`config.mk`:
```
export PLATFORM = asap7
export DESIGN_NAME = rx_bit_slicer_sync_flat
export DESIGN_NICKNAME = d
export VERILOG_FILES = /design/src/rtl/rx_bit_slicer_sync_if.sv /design/src/rtl/rx_bit_slicer_sync.sv /design/src/flat_wrapper.sv
export SDC_FILE = /design/constraint.sdc
export NUM_CORES = 1
export LEC_CHECK = 0
export ABC_AREA = 1
export BUFFER_PORTS_ARGS = -buffer_cell BUFx2_ASAP7_75t_R
export CAP_MARGIN = 20
export CORE_MARGIN = 1
export CORE_UTILIZATION = 62
export CORNER = TC
export CTS_CLUSTER_DIAMETER = 8
export DETAILED_ROUTE_END_ITERATION = 16
export GPL_ROUTABILITY_DRIVEN = 0
export PLACE_DENSITY_LB_ADDON = 0.12
export RECOVER_POWER = 100
export SYNTH_ARGS = -nofsm -noshare
export SYNTH_HDL_FRONTEND = slang
export SYNTH_SLANG_ARGS = --single-unit
```
`constraint.sdc`:
```
# times in ps, capacitances in fF
create_clock -name clk -period 635 [get_ports clk]
set_input_delay 127 -clock clk [delete_from_list [all_inputs] [get_ports clk]]
set_output_delay 127 -clock clk [all_outputs]
set_load 1 [all_outputs]
```
`src/rtl/rx_bit_slicer_sync_if.sv`:
```
// rx_bit_slicer_sync_if
//   Groups the receiver control, detector strobe and decided-bit/sync
//   status signals of rx_bit_slicer_sync.
//   master : stimulus side (drives rx_en, rate_sel, photon_pulse, thresh)
//   slave  : the slicer (drives rx_bit, rx_bit_vld, pulses_in_bit,
//            frame_sync_ok, sync_cnt, sync_state)
interface rx_bit_slicer_sync_if;
  logic        rx_en;
  logic [2:0]  rate_sel;
  logic        photon_pulse;
  logic [15:0] thresh;
  logic        rx_bit;
  logic        rx_bit_vld;
  logic [15:0] pulses_in_bit;
  logic        frame_sync_ok;
  logic [31:0] sync_cnt;
  logic [1:0]  sync_state;

  modport master (
    output rx_en, rate_sel, photon_pulse, thresh,
    input  rx_bit, rx_bit_vld, pulses_in_bit, frame_sync_ok, sync_cnt, sync_state
  );

  modport slave (
    input  rx_en, rate_sel, photon_pulse, thresh,
    output rx_bit, rx_bit_vld, pulses_in_bit, frame_sync_ok, sync_cnt, sync_state
  );
endinterface

```
`src/rtl/rx_bit_slicer_sync.sv`:
```
// rx_bit_slicer_sync
//   Turns single-cycle photon strobes into hard bit decisions on a
//   free-running NCO bit grid, then hunts the bit stream for a long
//   silence followed by SYNC_WORD and reports lock on frame_sync_ok.
// Ports:
//   clk  core clock
//   rst  asynchronous active-high reset
//   bus  rx_bit_slicer_sync_if.slave
//        in : rx_en, rate_sel[2:0], photon_pulse, thresh[15:0]
//        out: rx_bit, rx_bit_vld, pulses_in_bit[15:0], frame_sync_ok,
//             sync_cnt[31:0], sync_state[1:0]
// Build option:
//   RX_SYNC_ERRTOL_EN  accept up to SYNC_MAX_ERR mismatching sync bits,
//                      once at least 32 search bits have been seen.
module rx_bit_slicer_sync #(
  parameter longint unsigned CLK_HZ           = 64'd260_000_000,
  parameter logic [31:0]     SYNC_WORD        = 32'hB5E3_9A17,
  parameter int              SIL1_BITS        = 200,
  parameter int              SYNC_SEARCH_BITS = 64,
  parameter int              SYNC_MAX_ERR     = 2
) (
  input logic                clk,
  input logic                rst,
  rx_bit_slicer_sync_if.slave bus
);

  // floor(rate * 2^32 / CLK_HZ), evaluated at elaboration
  function automatic logic [31:0] rate_inc(input longint unsigned bps);
    logic [63:0] t;
    t = (64'(bps) << 32) / 64'(CLK_HZ);
    return t[31:0];
  endfunction

  localparam logic [31:0] INC_2M  = rate_inc(64'd2_000_000);
  localparam logic [31:0] INC_4M  = rate_inc(64'd4_000_000);
  localparam logic [31:0] INC_8M  = rate_inc(64'd8_000_000);
  localparam logic [31:0] INC_16M = rate_inc(64'd16_000_000);
  localparam logic [31:0] INC_32M = rate_inc(64'd32_000_000);
  localparam logic [31:0] INC_65M = rate_inc(64'd65_000_000);

  localparam int              SILW     = $clog2(SIL1_BITS + 1);
  localparam logic [SILW-1:0] SIL_MAX  = SILW'(SIL1_BITS);
  localparam logic [15:0]     SRCH_MAX = 16'(SYNC_SEARCH_BITS);

  typedef enum logic [1:0] {
    WAIT_SIL = 2'd0,
    ARMED    = 2'd1,
    LOCKED   = 2'd2
  } st_e;

  st_e             state_q, state_d;
  logic [31:0]     acc_q, acc_d;
  logic [15:0]     pcnt_q, pcnt_d;
  logic [SILW-1:0] sil_q, sil_d;
  logic [31:0]     sreg_q, sreg_d;
  logic [15:0]     srch_q, srch_d;
  logic            rx_bit_q, rx_bit_d;
  logic            vld_q, vld_d;
  logic [15:0]     pib_q, pib_d;
  logic            fso_q, fso_d;
  logic [31:0]     sync_cnt_q, sync_cnt_d;

  logic [31:0]     inc;
  logic [32:0]     acc_sum;
  logic            bnd;
  logic [15:0]     pls_sum;
  logic            bit_dec, silent;
  logic [SILW-1:0] sil_inc;
  logic [31:0]     sreg_nx;
  logic [15:0]     srch_nx;
  logic            match;

  always_comb begin
    case (bus.rate_sel)
      3'd1:    inc = INC_4M;
      3'd2:    inc = INC_8M;
      3'd3:    inc = INC_16M;
      3'd4:    inc = INC_32M;
      3'd5:    inc = INC_65M;
      default: inc = INC_2M;
    endcase
  end

  // carry out of the phase accumulator marks the last cycle of a bit
  assign acc_sum = {1'b0, acc_q} + {1'b0, inc};
  assign bnd     = acc_sum[32];

  // the current cycle's pulse is included so a boundary-cycle pulse
  // lands in the closing bit
  assign pls_sum = (pcnt_q == 16'hFFFF) ? 16'hFFFF : pcnt_q + {15'd0, bus.photon_pulse};
  assign bit_dec = (pls_sum >= bus.thresh);
  assign silent  = (pls_sum == 16'd0);
  assign sil_inc = (sil_q == SIL_MAX) ? sil_q : sil_q + 1'b1;
  assign sreg_nx = {sreg_q[30:0], bit_dec};
  // search budget only starts draining at the first non-silent bit
  assign srch_nx = (!silent || srch_q != 16'd0) ? srch_q + 16'd1 : srch_q;

`ifdef RX_SYNC_ERRTOL_EN
  // gated on 32 search bits so residual zeros from the silence cannot
  // count toward a near-match
  assign match = (srch_nx >= 16'd32) &&
                 ($countones(sreg_nx ^ SYNC_WORD) <= SYNC_MAX_ERR);
`else
  assign match = (sreg_nx == SYNC_WORD);
`endif

  always_comb begin
    state_d    = state_q;
    acc_d      = acc_sum[31:0];
    pcnt_d     = pls_sum;
    sil_d      = sil_q;
    sreg_d     = sreg_q;
    srch_d     = srch_q;
    rx_bit_d   = rx_bit_q;
    vld_d      = 1'b0;
    pib_d      = pib_q;
    fso_d      = fso_q;
    sync_cnt_d = sync_cnt_q;

    if (!bus.rx_en) begin
      state_d  = WAIT_SIL;
      acc_d    = '0;
      pcnt_d   = '0;
      sil_d    = '0;
      sreg_d   = '0;
      srch_d   = '0;
      rx_bit_d = 1'b0;
      fso_d    = 1'b0;
    end else if (bnd) begin
      pcnt_d   = '0;
      pib_d    = pls_sum;
      rx_bit_d = bit_dec;
      vld_d    = 1'b1;
      case (state_q)
        WAIT_SIL: begin
          if (silent) begin
            sil_d = sil_inc;
            if (sil_inc == SIL_MAX) begin
              state_d = ARMED;
              sil_d   = '0;
              sreg_d  = '0;
              srch_d  = '0;
            end
          end else begin
            sil_d = '0;
          end
        end
        ARMED: begin
          sreg_d = sreg_nx;
          srch_d = srch_nx;
          // match takes priority over an expiring search window
          if (match) begin
            state_d    = LOCKED;
            fso_d      = 1'b1;
            sync_cnt_d = sync_cnt_q + 32'd1;
            sil_d      = '0;
          end else if (srch_nx >= SRCH_MAX) begin
            state_d = WAIT_SIL;
            sil_d   = '0;
            srch_d  = '0;
          end
        end
        LOCKED: begin
          if (silent) begin
            sil_d = sil_inc;
            if (sil_inc == SIL_MAX) begin
              state_d = ARMED;
              fso_d   = 1'b0;
              sil_d   = '0;
              sreg_d  = '0;
              srch_d  = '0;
            end
          end else begin
            sil_d = '0;
          end
        end
        default: begin
          state_d = WAIT_SIL;
          sil_d   = '0;
          fso_d   = 1'b0;
        end
      endcase
    end
  end

  always_ff @(posedge clk or posedge rst) begin
    if (rst) begin
      state_q    <= WAIT_SIL;
      acc_q      <= '0;
      pcnt_q     <= '0;
      sil_q      <= '0;
      sreg_q     <= '0;
      srch_q     <= '0;
      rx_bit_q   <= 1'b0;
      vld_q      <= 1'b0;
      pib_q      <= '0;
      fso_q      <= 1'b0;
      sync_cnt_q <= '0;
    end else begin
      state_q    <= state_d;
      acc_q      <= acc_d;
      pcnt_q     <= pcnt_d;
      sil_q      <= sil_d;
      sreg_q     <= sreg_d;
      srch_q     <= srch_d;
      rx_bit_q   <= rx_bit_d;
      vld_q      <= vld_d;
      pib_q      <= pib_d;
      fso_q      <= fso_d;
      sync_cnt_q <= sync_cnt_d;
    end
  end

  assign bus.rx_bit        = rx_bit_q;
  assign bus.rx_bit_vld    = vld_q;
  assign bus.pulses_in_bit = pib_q;
  assign bus.frame_sync_ok = fso_q;
  assign bus.sync_cnt      = sync_cnt_q;
  assign bus.sync_state    = state_q;

endmodule

```
`src/flat_wrapper.sv`:
```
// flat-port wrapper written by rule: the top's interface ports become plain ports
module rx_bit_slicer_sync_flat 
#(
  parameter longint unsigned CLK_HZ           = 64'd260_000_000,
  parameter logic [31:0]     SYNC_WORD        = 32'hB5E3_9A17,
  parameter int              SIL1_BITS        = 200,
  parameter int              SYNC_SEARCH_BITS = 64,
  parameter int              SYNC_MAX_ERR     = 2
)
  (clk, rst, bus_rx_en, bus_rate_sel, bus_photon_pulse, bus_thresh, bus_rx_bit, bus_rx_bit_vld, bus_pulses_in_bit, bus_frame_sync_ok, bus_sync_cnt, bus_sync_state);
  rx_bit_slicer_sync_if bus_i ();
  input logic clk;
  input logic rst;
  input wire logic [$bits(bus_i.rx_en)-1:0] bus_rx_en;
  input wire logic [$bits(bus_i.rate_sel)-1:0] bus_rate_sel;
  input wire logic [$bits(bus_i.photon_pulse)-1:0] bus_photon_pulse;
  input wire logic [$bits(bus_i.thresh)-1:0] bus_thresh;
  output wire logic [$bits(bus_i.rx_bit)-1:0] bus_rx_bit;
  output wire logic [$bits(bus_i.rx_bit_vld)-1:0] bus_rx_bit_vld;
  output wire logic [$bits(bus_i.pulses_in_bit)-1:0] bus_pulses_in_bit;
  output wire logic [$bits(bus_i.frame_sync_ok)-1:0] bus_frame_sync_ok;
  output wire logic [$bits(bus_i.sync_cnt)-1:0] bus_sync_cnt;
  output wire logic [$bits(bus_i.sync_state)-1:0] bus_sync_state;
  assign bus_i.rx_en = bus_rx_en;
  assign bus_i.rate_sel = bus_rate_sel;
  assign bus_i.photon_pulse = bus_photon_pulse;
  assign bus_i.thresh = bus_thresh;
  assign bus_rx_bit = bus_i.rx_bit;
  assign bus_rx_bit_vld = bus_i.rx_bit_vld;
  assign bus_pulses_in_bit = bus_i.pulses_in_bit;
  assign bus_frame_sync_ok = bus_i.frame_sync_ok;
  assign bus_sync_cnt = bus_i.sync_cnt;
  assign bus_sync_state = bus_i.sync_state;
  rx_bit_slicer_sync #(.CLK_HZ(CLK_HZ), .SYNC_WORD(SYNC_WORD), .SIL1_BITS(SIL1_BITS), .SYNC_SEARCH_BITS(SYNC_SEARCH_BITS), .SYNC_MAX_ERR(SYNC_MAX_ERR)) u_core (.clk(clk), .rst(rst), .bus(bus_i));
endmodule
```
### Yosys cells after proc, flatten, opt, wreduce, memory -nomap -nowiden

Index checks and enable logic that the tools add are counted.

* $lt $le $gt $ge: 2
* mux-type cells: 43
* add/subtract/negate cells: 5
* equal/unequal tests: 20
* reductions and logical operators: 12

Operator list (number)
* 16-bit two-way mux: 10
* 31-bit one-hot mux with 5 select lines: 1
* 31-bit two-way mux: 4
* 31-bit one-hot mux with 2 select lines: 1
* 8-bit two-way mux: 7
* 32-bit by 31-bit adder with 33-bit output: 1
* 32-bit by 1-bit adder with 32-bit output, second input constant: 1
* 32-bit == test, second input constant: 1
* 32-bit two-way mux: 1
* 16-bit one-hot mux with 2 select lines: 1
* 3-bit by 2-bit != test with 1-bit output, second input constant: 6
* 16-bit by 1-bit adder with 16-bit output: 1
* 16-bit by 1-bit adder with 16-bit output, second input constant: 1
* 16-bit == test, second input constant: 1
* 8-bit == test, second input constant: 2
* 16-bit greater-or-equal comparator: 1
* 16-bit by 7-bit greater-or-equal comparator with 1-bit output, second input constant: 1
* 16-bit zero test: 1
* 8-bit one-hot mux with 2 select lines: 1
* 16-bit nonzero test: 1
* 2-bit two-way mux: 6
* 4-bit AND reduction: 3
* 1-bit two-way mux: 9
* 8-bit by 1-bit adder with 8-bit output, second input constant: 1
* other kinds (16): 19

* register bits after elaboration: 156
* word-level logic and storage cells: 93
* bits of input ports: 23

### Logic depth before layout (Yosys ltp)

Gate-level depths: netlist of run 1.

* word-level depth: 12
* depth in mapped cells: 21

### Worst setup path before layout of run 1

OpenSTA, ideal clock, no wires.

* path type: input port to flip-flop
* from: input port bus_rate_sel[2]
* to: register u_core.srch_q[0]
* cell stages on the path: 20
* arrival: 553.7 ps
* path slack: 54.5 ps
* setup time: 26.8 ps
* cells stage by stage: INVx2 NOR2x2 NAND2x2 INVx1 NOR2x1 FAx1 INVx1 NAND2x1 AOI21x1 NAND2x1 AOI21x1 NAND2x1 AOI21x1 OAI21x1 BUFx6f AOI21x1 NAND2x2 BUFx6f NAND2x1 OAI21x1

* longest elaborated chain between the ends: 5
* elaborated cells on any way between the ends: 9
* classes of those cells: 1 x add/sub; 6 x eq/ne; 1 x mux; 1 x reduce/logical

Ends and longest elaborated chain
* from (decl): RTL line flat_wrapper.sv:15 `input wire logic [$bits(bus_i.rate_sel)-1:0] bus_rate_sel;`
* 3-bit == test, or another cell as far along: RTL line rx_bit_slicer_sync.sv:74 `case (bus.rate_sel)`
* 31-bit one-hot mux with 5 select lines *: RTL line rx_bit_slicer_sync.sv:74
* 32-bit by 31-bit adder with 33-bit output *: RTL line rx_bit_slicer_sync.sv:85 `assign acc_sum = {1'b0, acc_q} + {1'b0, inc};`
* 2-bit by 1-bit != test with 1-bit output (no source line) *
* 4-bit AND reduction (no source line) *
* to (signal assigned): RTL line rx_bit_slicer_sync.sv:205 `srch_q <= srch_d;`
* to (decl): RTL line rx_bit_slicer_sync.sv:56 `logic [15:0] srch_q, srch_d;`

Every way passes the cells marked *; elsewhere a longest branch is shown, timed or not.
A chain may end at the register's enable or synchronous reset.

### Final worst setup path of run 1

* from: input port bus_rate_sel[2]
* to: register u_core.pib_q[5] (netlist: u_core.bus.pulses_in_bit[5])

* longest elaborated chain between the ends: 4
* elaborated cells on any way between the ends: 8
* classes of those cells: 1 x add/sub; 5 x eq/ne; 1 x mux; 1 x reduce/logical

Ends and longest elaborated chain
* 3-bit == test, or another cell as far along: RTL line rx_bit_slicer_sync.sv:74
* 31-bit one-hot mux with 5 select lines *: RTL line rx_bit_slicer_sync.sv:74
* 32-bit by 31-bit adder with 33-bit output *: RTL line rx_bit_slicer_sync.sv:85
* 2-bit AND reduction (no source line) *
* to (signal assigned): RTL line rx_bit_slicer_sync.sv:208 `pib_q <= pib_d;`
* to (decl): RTL line rx_bit_slicer_sync.sv:59 `logic [15:0] pib_q, pib_d;`

Marks and branches as above.

==> metrics.txt, run 1 <==
Max Root-Sink Buffers 2; Buffers on Ports 75; CTS tree done; R2R Path Start u_core.pcnt_q[11]; Critical Path RT 709 ps; Tcrit/Tclk final 0.942; Initial Utilization 0.635; mapped cell area 175 sq um; non-filler instance count after layout 1729; Final Setup Violations 0; Compound-Gate Fraction of Synth Area 0.185; die width 18.8 um; XOR/XNOR share of the synthesized area 0.0797; H-tree levels 4; area share of the largest cell type after synthesis 0.338; largest family of logic cells by synthesized area simple AND/OR/NAND/NOR gates; Worst Setup SP bus_rate_sel[2]; Main synth FF type DFFASRHQNx1; largest net degree at the start of global routing 88; first-pass GRT wire length 5310 um; Commonest cells post-synth INVx1 (228), NAND2x1 (202), DFFASRHQNx1 (156); R2R cell count 16; Total Power 814 uW; hold path start u_core.sreg_q[30]; vias in the first global route 11251; Hold-fix buffers, CTS 0; Post-Synthesis Cells 1363; simple-gate area share of the yosys netlist 0.316; Cell variety after synth 37; P per Cell Area 4150 nW/um^2; Worst IR Drop VDD 2160 uV; row cnt 61; Num CTS Buffers 17; slew of the pin with the lowest slew margin 759 ps; achievable clock frequency 1670 MHz; Yosys top cell by area DFFASRHQNx1; Pleak 143 nW; top cells by area, synth DFFASRHQNx1 (34%), NAND2x1 (10%), XOR2x2 (7.3%); drt initial violations 242; worst reg2reg endpoint u_core.bus.sync_cnt[7]; DRC 0; Area Growth Syn to Fin 11.9%; Adder-Cell Fraction of Synth Area 0.00491; DIE AREA 354 sq um; clock slew seen by the registers of the worst setup and hold paths 22 ps; Clk Tree Root Cell BUFx4; clock latency on the worst-skew pair 90 ps; WL final 3270 um; setup repair bufs after CTS 0; crit start category input pin; CP max FO 21; DR vias/cell 7.07; Synth Register Bits 156; total track usage 0.115; Final Hold Fails 0; setup_tns 0 ps; Setup crit end kind flop; sequential element share of the synthesized area 0.338; post-cts sizing count 0; Syn Area/Cell 0.129 sq um; clock period minus worst slack 598 ps; antenna cells 0; Reg2Reg Setup Slack 41 ps; maxcap violations 1; status finished, violations left; CP Class in2reg; total grt overflow 0; dpl cells 1697; Slew headroom -1.37; Async S/R FF share, synth 1.00; Min-Delay Path Class reg2reg; Max Slew Vio Count 88; DR vias 12232; share of layout cells above drive strength 1 0.190; Clock Skew 8.46 ps; count leader, synth INVx1; Placeable Area 276 sq um; drt pass-1 iters 4; Routed Antenna Nets 0; end of the worst hold path u_core.sreg_q[30]; WHS 58.2 ps; clk sinks 156; count of warnings emitted by yosys 1; boundary pin count 76; Detail Placement HPWL 2450 um; nets 1618; failing checks capacitance limit, slew limit; Worst Hold Depth 1; DR WL/cell 1.89 um; Die Y 18.8 um; RSZ-0062 raised after global routing false; Critical Path AT 672 ps
-- kinds of logic (layout without fill, tap and decap cells) --
kind of cell	after synthesis	count (layout)
AND/OR/NAND/NOR	562	562
buffers and inverters	270	359
flip-flops	156	156
AO/OA/AOI/OAI	281	281
adder cells (fa/ha/maj)	6	6
other	1	156
XOR/XNOR	87	87
-- per-stage QoR --
stage,worst slack (ps),utilization,cell area (sq um)
2_1_floorplan,54.5,-,182
3_3_place_gp,22.5,0.689,190
3_5_place_dp,12.9,0.689,190
4_1_cts,55.1,0.713,197
5_1_grt,16.9,0.711,196
6_report,37.1,0.711,196
-- cell type report --
| cell class | instances | area (sq um) |
|---|---|---|
| clock buffer | 17 | 3.37 |
| clock inverter | 15 | 3.13 |
| fill | 1507 | 79.6 |
| inverter | 232 | 10.2 |
| multi-input combinational | 936 | 102 |
| sequential | 156 | 59.1 |
| tap | 122 | 3.56 |
| tie | 156 | 6.82 |
| timing repair buffer | 95 | 7.51 |
-- critical path, stage by stage --
cell	delay (ps)
BUFx2	22
INVx1	17
NOR2x1	23
NAND2x1	42
NAND2x1	55
INVx2	24
FAx1	39
INVx1	22
NAND2x1	21
AOI21x1	20
NAND2x1	19
AOI21x1	19
NAND2x1	21
AOI21x1	13
OAI21x1	20
BUFx2	45
NOR2x2	21
INVx2	41
NOR2x1	21
AO21x1	25
-- layout by cell type (no fill, tap or decap), types with 2 or more instances in the layout --
cell type	instances
NOR2x1	135
AOI22x1	3
NAND3x1	55
OAI22x1	30
NOR3x1	14
OR3x1	14
BUFx2	79
OR5x1	2
CKINVDCx10	3
NAND2x1	205
BUFx3	10
INVx8	2
DFFASRHQNx1	156
AOI21x1	66
XOR2x2	80
NAND2x2	3
AND4x1	10
OAI21x1	102
OR4x1	5
INVx1	229
INVx2	2
INVx6	6
AND5x1	9
MAJx2	5
XNOR2x2	7
BUFx6f	6
BUFx10	16
AO21x1	44
AOI211x1	3
NOR2x2	4
AND3x1	60
AND2x2	45
TIEHIx1	156
OA21x2	29
-- how the worst max path moves through the flow --
stage	end	slack, ps	cells after the start
floorplan	u_core.srch_q[0]	54	20
global placement	u_core.bus.pulses_in_bit[9]	22	21
detailed placement	u_core.bus.pulses_in_bit[1]	13	20
CTS	u_core.bus.sync_cnt[0]	55	15
global route	u_core.bus.pulses_in_bit[5]	17	20
finish	u_core.bus.pulses_in_bit[5]	37	20
-- state kept, by name (all words and copies together) (netlist names) --
name	count
u_core.pcnt_q	16
u_core.bus.rx_bit	1
u_core.bus.pulses_in_bit	16
u_core.sreg_q	31
u_core.bus.frame_sync_ok	1
u_core.acc_q	32
u_core.sil_q	8
u_core.bus.rx_bit_vld	1
u_core.srch_q	16
u_core.bus.sync_cnt	32
u_core.bus.sync_state	2
-- power breakdown --
part	internal [mW]	leakage, nW	switching (mW)
Combinational	0.122	112	0.196
Sequential	0.200	22.6	0.0165
Clock	0.131	7.80	0.148
Total	0.452	143	0.361
-- layer usage --
| metal | part of all wire | vias up | GRT usage | wire, um |
|---|---|---|---|---|
| M6 | 0 | 0 | 0 | 0 |
| M7 | 0 | - | 0 | 0 |
| M4 | 0.095 | 61 | 0.0225 | 312 |
| M1 | - | 4666 | - | - |
| M2 | 0.39 | 6874 | 0.284 | 1270 |
| M3 | 0.50 | 631 | 0.236 | 1640 |
| M5 | 0.016 | 0 | 0.0199 | 52 |
(Power assumes the default switching activity.)
==> run 2, diff against run 1 <==
ABC_CLOCK_PERIOD_IN_PS = 635   (was default)
CTS_CLUSTER_SIZE = 40   (was default)
RECOVER_POWER = 25   (was 100)
==> metrics.txt, run 2 (same netlist as run 1, synthesis figures left out) <==
Pleak 143 nW (+0.32%); slew of the pin with the lowest slew margin 757 ps (-1.97 ps); non-filler instance count after layout 1729 (unchanged); Max Slew Vio Count 88 (unchanged); DR WL/cell 1.89 um (-0.21%); Total Power 814 uW (about the same); largest net degree at the start of global routing 88 (unchanged); Area Growth Syn to Fin 12.1%; Num CTS Buffers 17 (unchanged); Tcrit/Tclk final 0.924 (-0.0176); Max Used Layer M5; most common cell after layout, fill and taps aside INVx1; commonest cells after routing, fill and taps aside INVx1 (227), NAND2x1 (202), DFFASRHQNx1 (156), TIEHIx1 (156), NOR2x1 (134); Routed Antenna Nets 0 (unchanged); Detail Placement HPWL 2450 um (unchanged); status finished, violations left; clock latency on the worst-skew pair 90 ps (about the same); failing checks capacitance limit, slew limit; clock slew seen by the registers of the worst setup and hold paths 22 ps (about the same); boundary pin count 76 (unchanged); Clock Skew 9.05 ps (+0.589 ps); maxcap violations 1 (unchanged); drt pass-1 iters 4 (unchanged); nets 1618 (unchanged); CTS tree done; clock period minus worst slack 587 ps (-11.2 ps); achievable clock frequency 1700 MHz (+1.9%); clk sinks 156 (unchanged); CP max FO 37 (+76%); H-tree levels 4 (unchanged); DR vias 12188 (-0.36%); RSZ-0062 raised after global routing false; Worst IR Drop VDD 2160 uV (+0.11%); WHS 58.7 ps (+0.427 ps); antenna cells 0 (unchanged); Max Root-Sink Buffers 2 (unchanged); Setup crit end kind flop; share of layout cells above drive strength 1 0.194 (+0.00373); Critical Path RT 701 ps (-8 ps); Slew headroom -1.37 (+0.00617); die width 18.8 um (unchanged); Hold-fix buffers, CTS 0 (unchanged); post-cts sizing count 0 (unchanged); WL final 3260 um (-0.21%); DIE AREA 354 sq um (unchanged); drt initial violations 247 (+2.1%); setup_tns 0 ps (unchanged); vias in the first global route 11251 (unchanged); DRC 0 (unchanged); M3 WL 1640 um (+0.31%); total grt overflow 0 (unchanged); Placeable Area 276 sq um (unchanged); P per Cell Area 4140 nW/um^2 (-0.13%); first-pass GRT wire length 5310 um (unchanged); Initial Utilization 0.635 (unchanged); dpl cells 1697 (unchanged); total track usage 0.115 (unchanged); Clk Tree Root Cell BUFx4; crit start category flop; routed wl M4 312 um (unchanged); Critical Path AT 653 ps (-19 ps); Die Y 18.8 um (unchanged); Final Hold Fails 0 (unchanged); setup repair bufs after CTS 0 (unchanged); Final Setup Violations 0 (unchanged); CP Class reg2reg; DR vias/cell 7.05 (-0.36%); row cnt 61 (unchanged); Min-Delay Path Class reg2reg; Buffers on Ports 75 (unchanged); wire length on M2 1260 um (-0.95%)
-- run 2: changes by cell type in the layout (fill, tap and decap cells not counted) --
cell and delta:
INVx2 +2, BUFx2 -3, BUFx3 +3, NAND2x2 +3, NOR2x2 +1, INVx1 -2
NOR2x1 -1, NAND2x1 -3
-- run 2: worst max-delay path, stage by stage (launching register included) --
cell	delay (ps)
DFFASRHQNx1	82
NOR2x1	27
NAND2x1	21
NOR2x1	26
NAND2x1	81
NAND2x1	49
XOR2x2	46
NAND2x1	14
NOR2x1	25
INVx1	16
OAI21x1	22
OAI21x1	18
NOR2x1	21
BUFx6f	53
NAND2x1	18
XOR2x2	36
-- run 2: cell type report --
type	count	area (sq um)
tie cells	156	6.82
multi-input cells	936	103
clock inverters	15	3.13
fillers	1504	79.3
clock buffers	17	3.37
repair buffers	95	7.55
well taps	122	3.56
flip-flops and latches	156	59.1
inverters	232	10.2
-- run 2: path summary, 6_finish.rpt --
path                              startpoint  cells past startpoint  slack, ps                           to
max                        u_core.pcnt_q[11]                     15         48       u_core.bus.sync_cnt[0]
min                        u_core.sreg_q[30]                      1         59            u_core.sreg_q[30]
max reg2reg                u_core.pcnt_q[11]                     15         48       u_core.bus.sync_cnt[0]
min reg2reg                u_core.sreg_q[30]                      1         59            u_core.sreg_q[30]
max in group asynchronous                rst                      3         87  u_core.bus.pulses_in_bit[4]
min in group asynchronous                rst                      2        232            u_core.sreg_q[11]
-- run 2: power breakdown --
group	leakage, nW	switching (mW)	internal (mW)
Combinational	113	0.196	0.122
Clock	7.80	0.148	0.131
Sequential	22.6	0.0165	0.200
Total	143	0.361	0.453
-- run 2: layer usage --
| layer | global-route usage | vias to the layer above |
|---|---|---|
| M3 | 0.236 | 621 |
| M1 | - | 4666 |
| M5 | 0.0199 | 0 |
| M6 | 0 | 0 |
| M7 | 0 | - |
| M2 | 0.284 | 6846 |
| M4 | 0.0225 | 55 |
-- run 2: stage by stage --
step | cell area [sq um] | utilization | setup WS, ps
CTS | 197 | 0.713 | 55.1
global placement | 190 | 0.689 | 22.5
finish | 196 | 0.712 | 48.3
detailed placement | 190 | 0.689 | 12.9
global route | 196 | 0.712 | 32.7
floorplan | 182 | - | 54.5
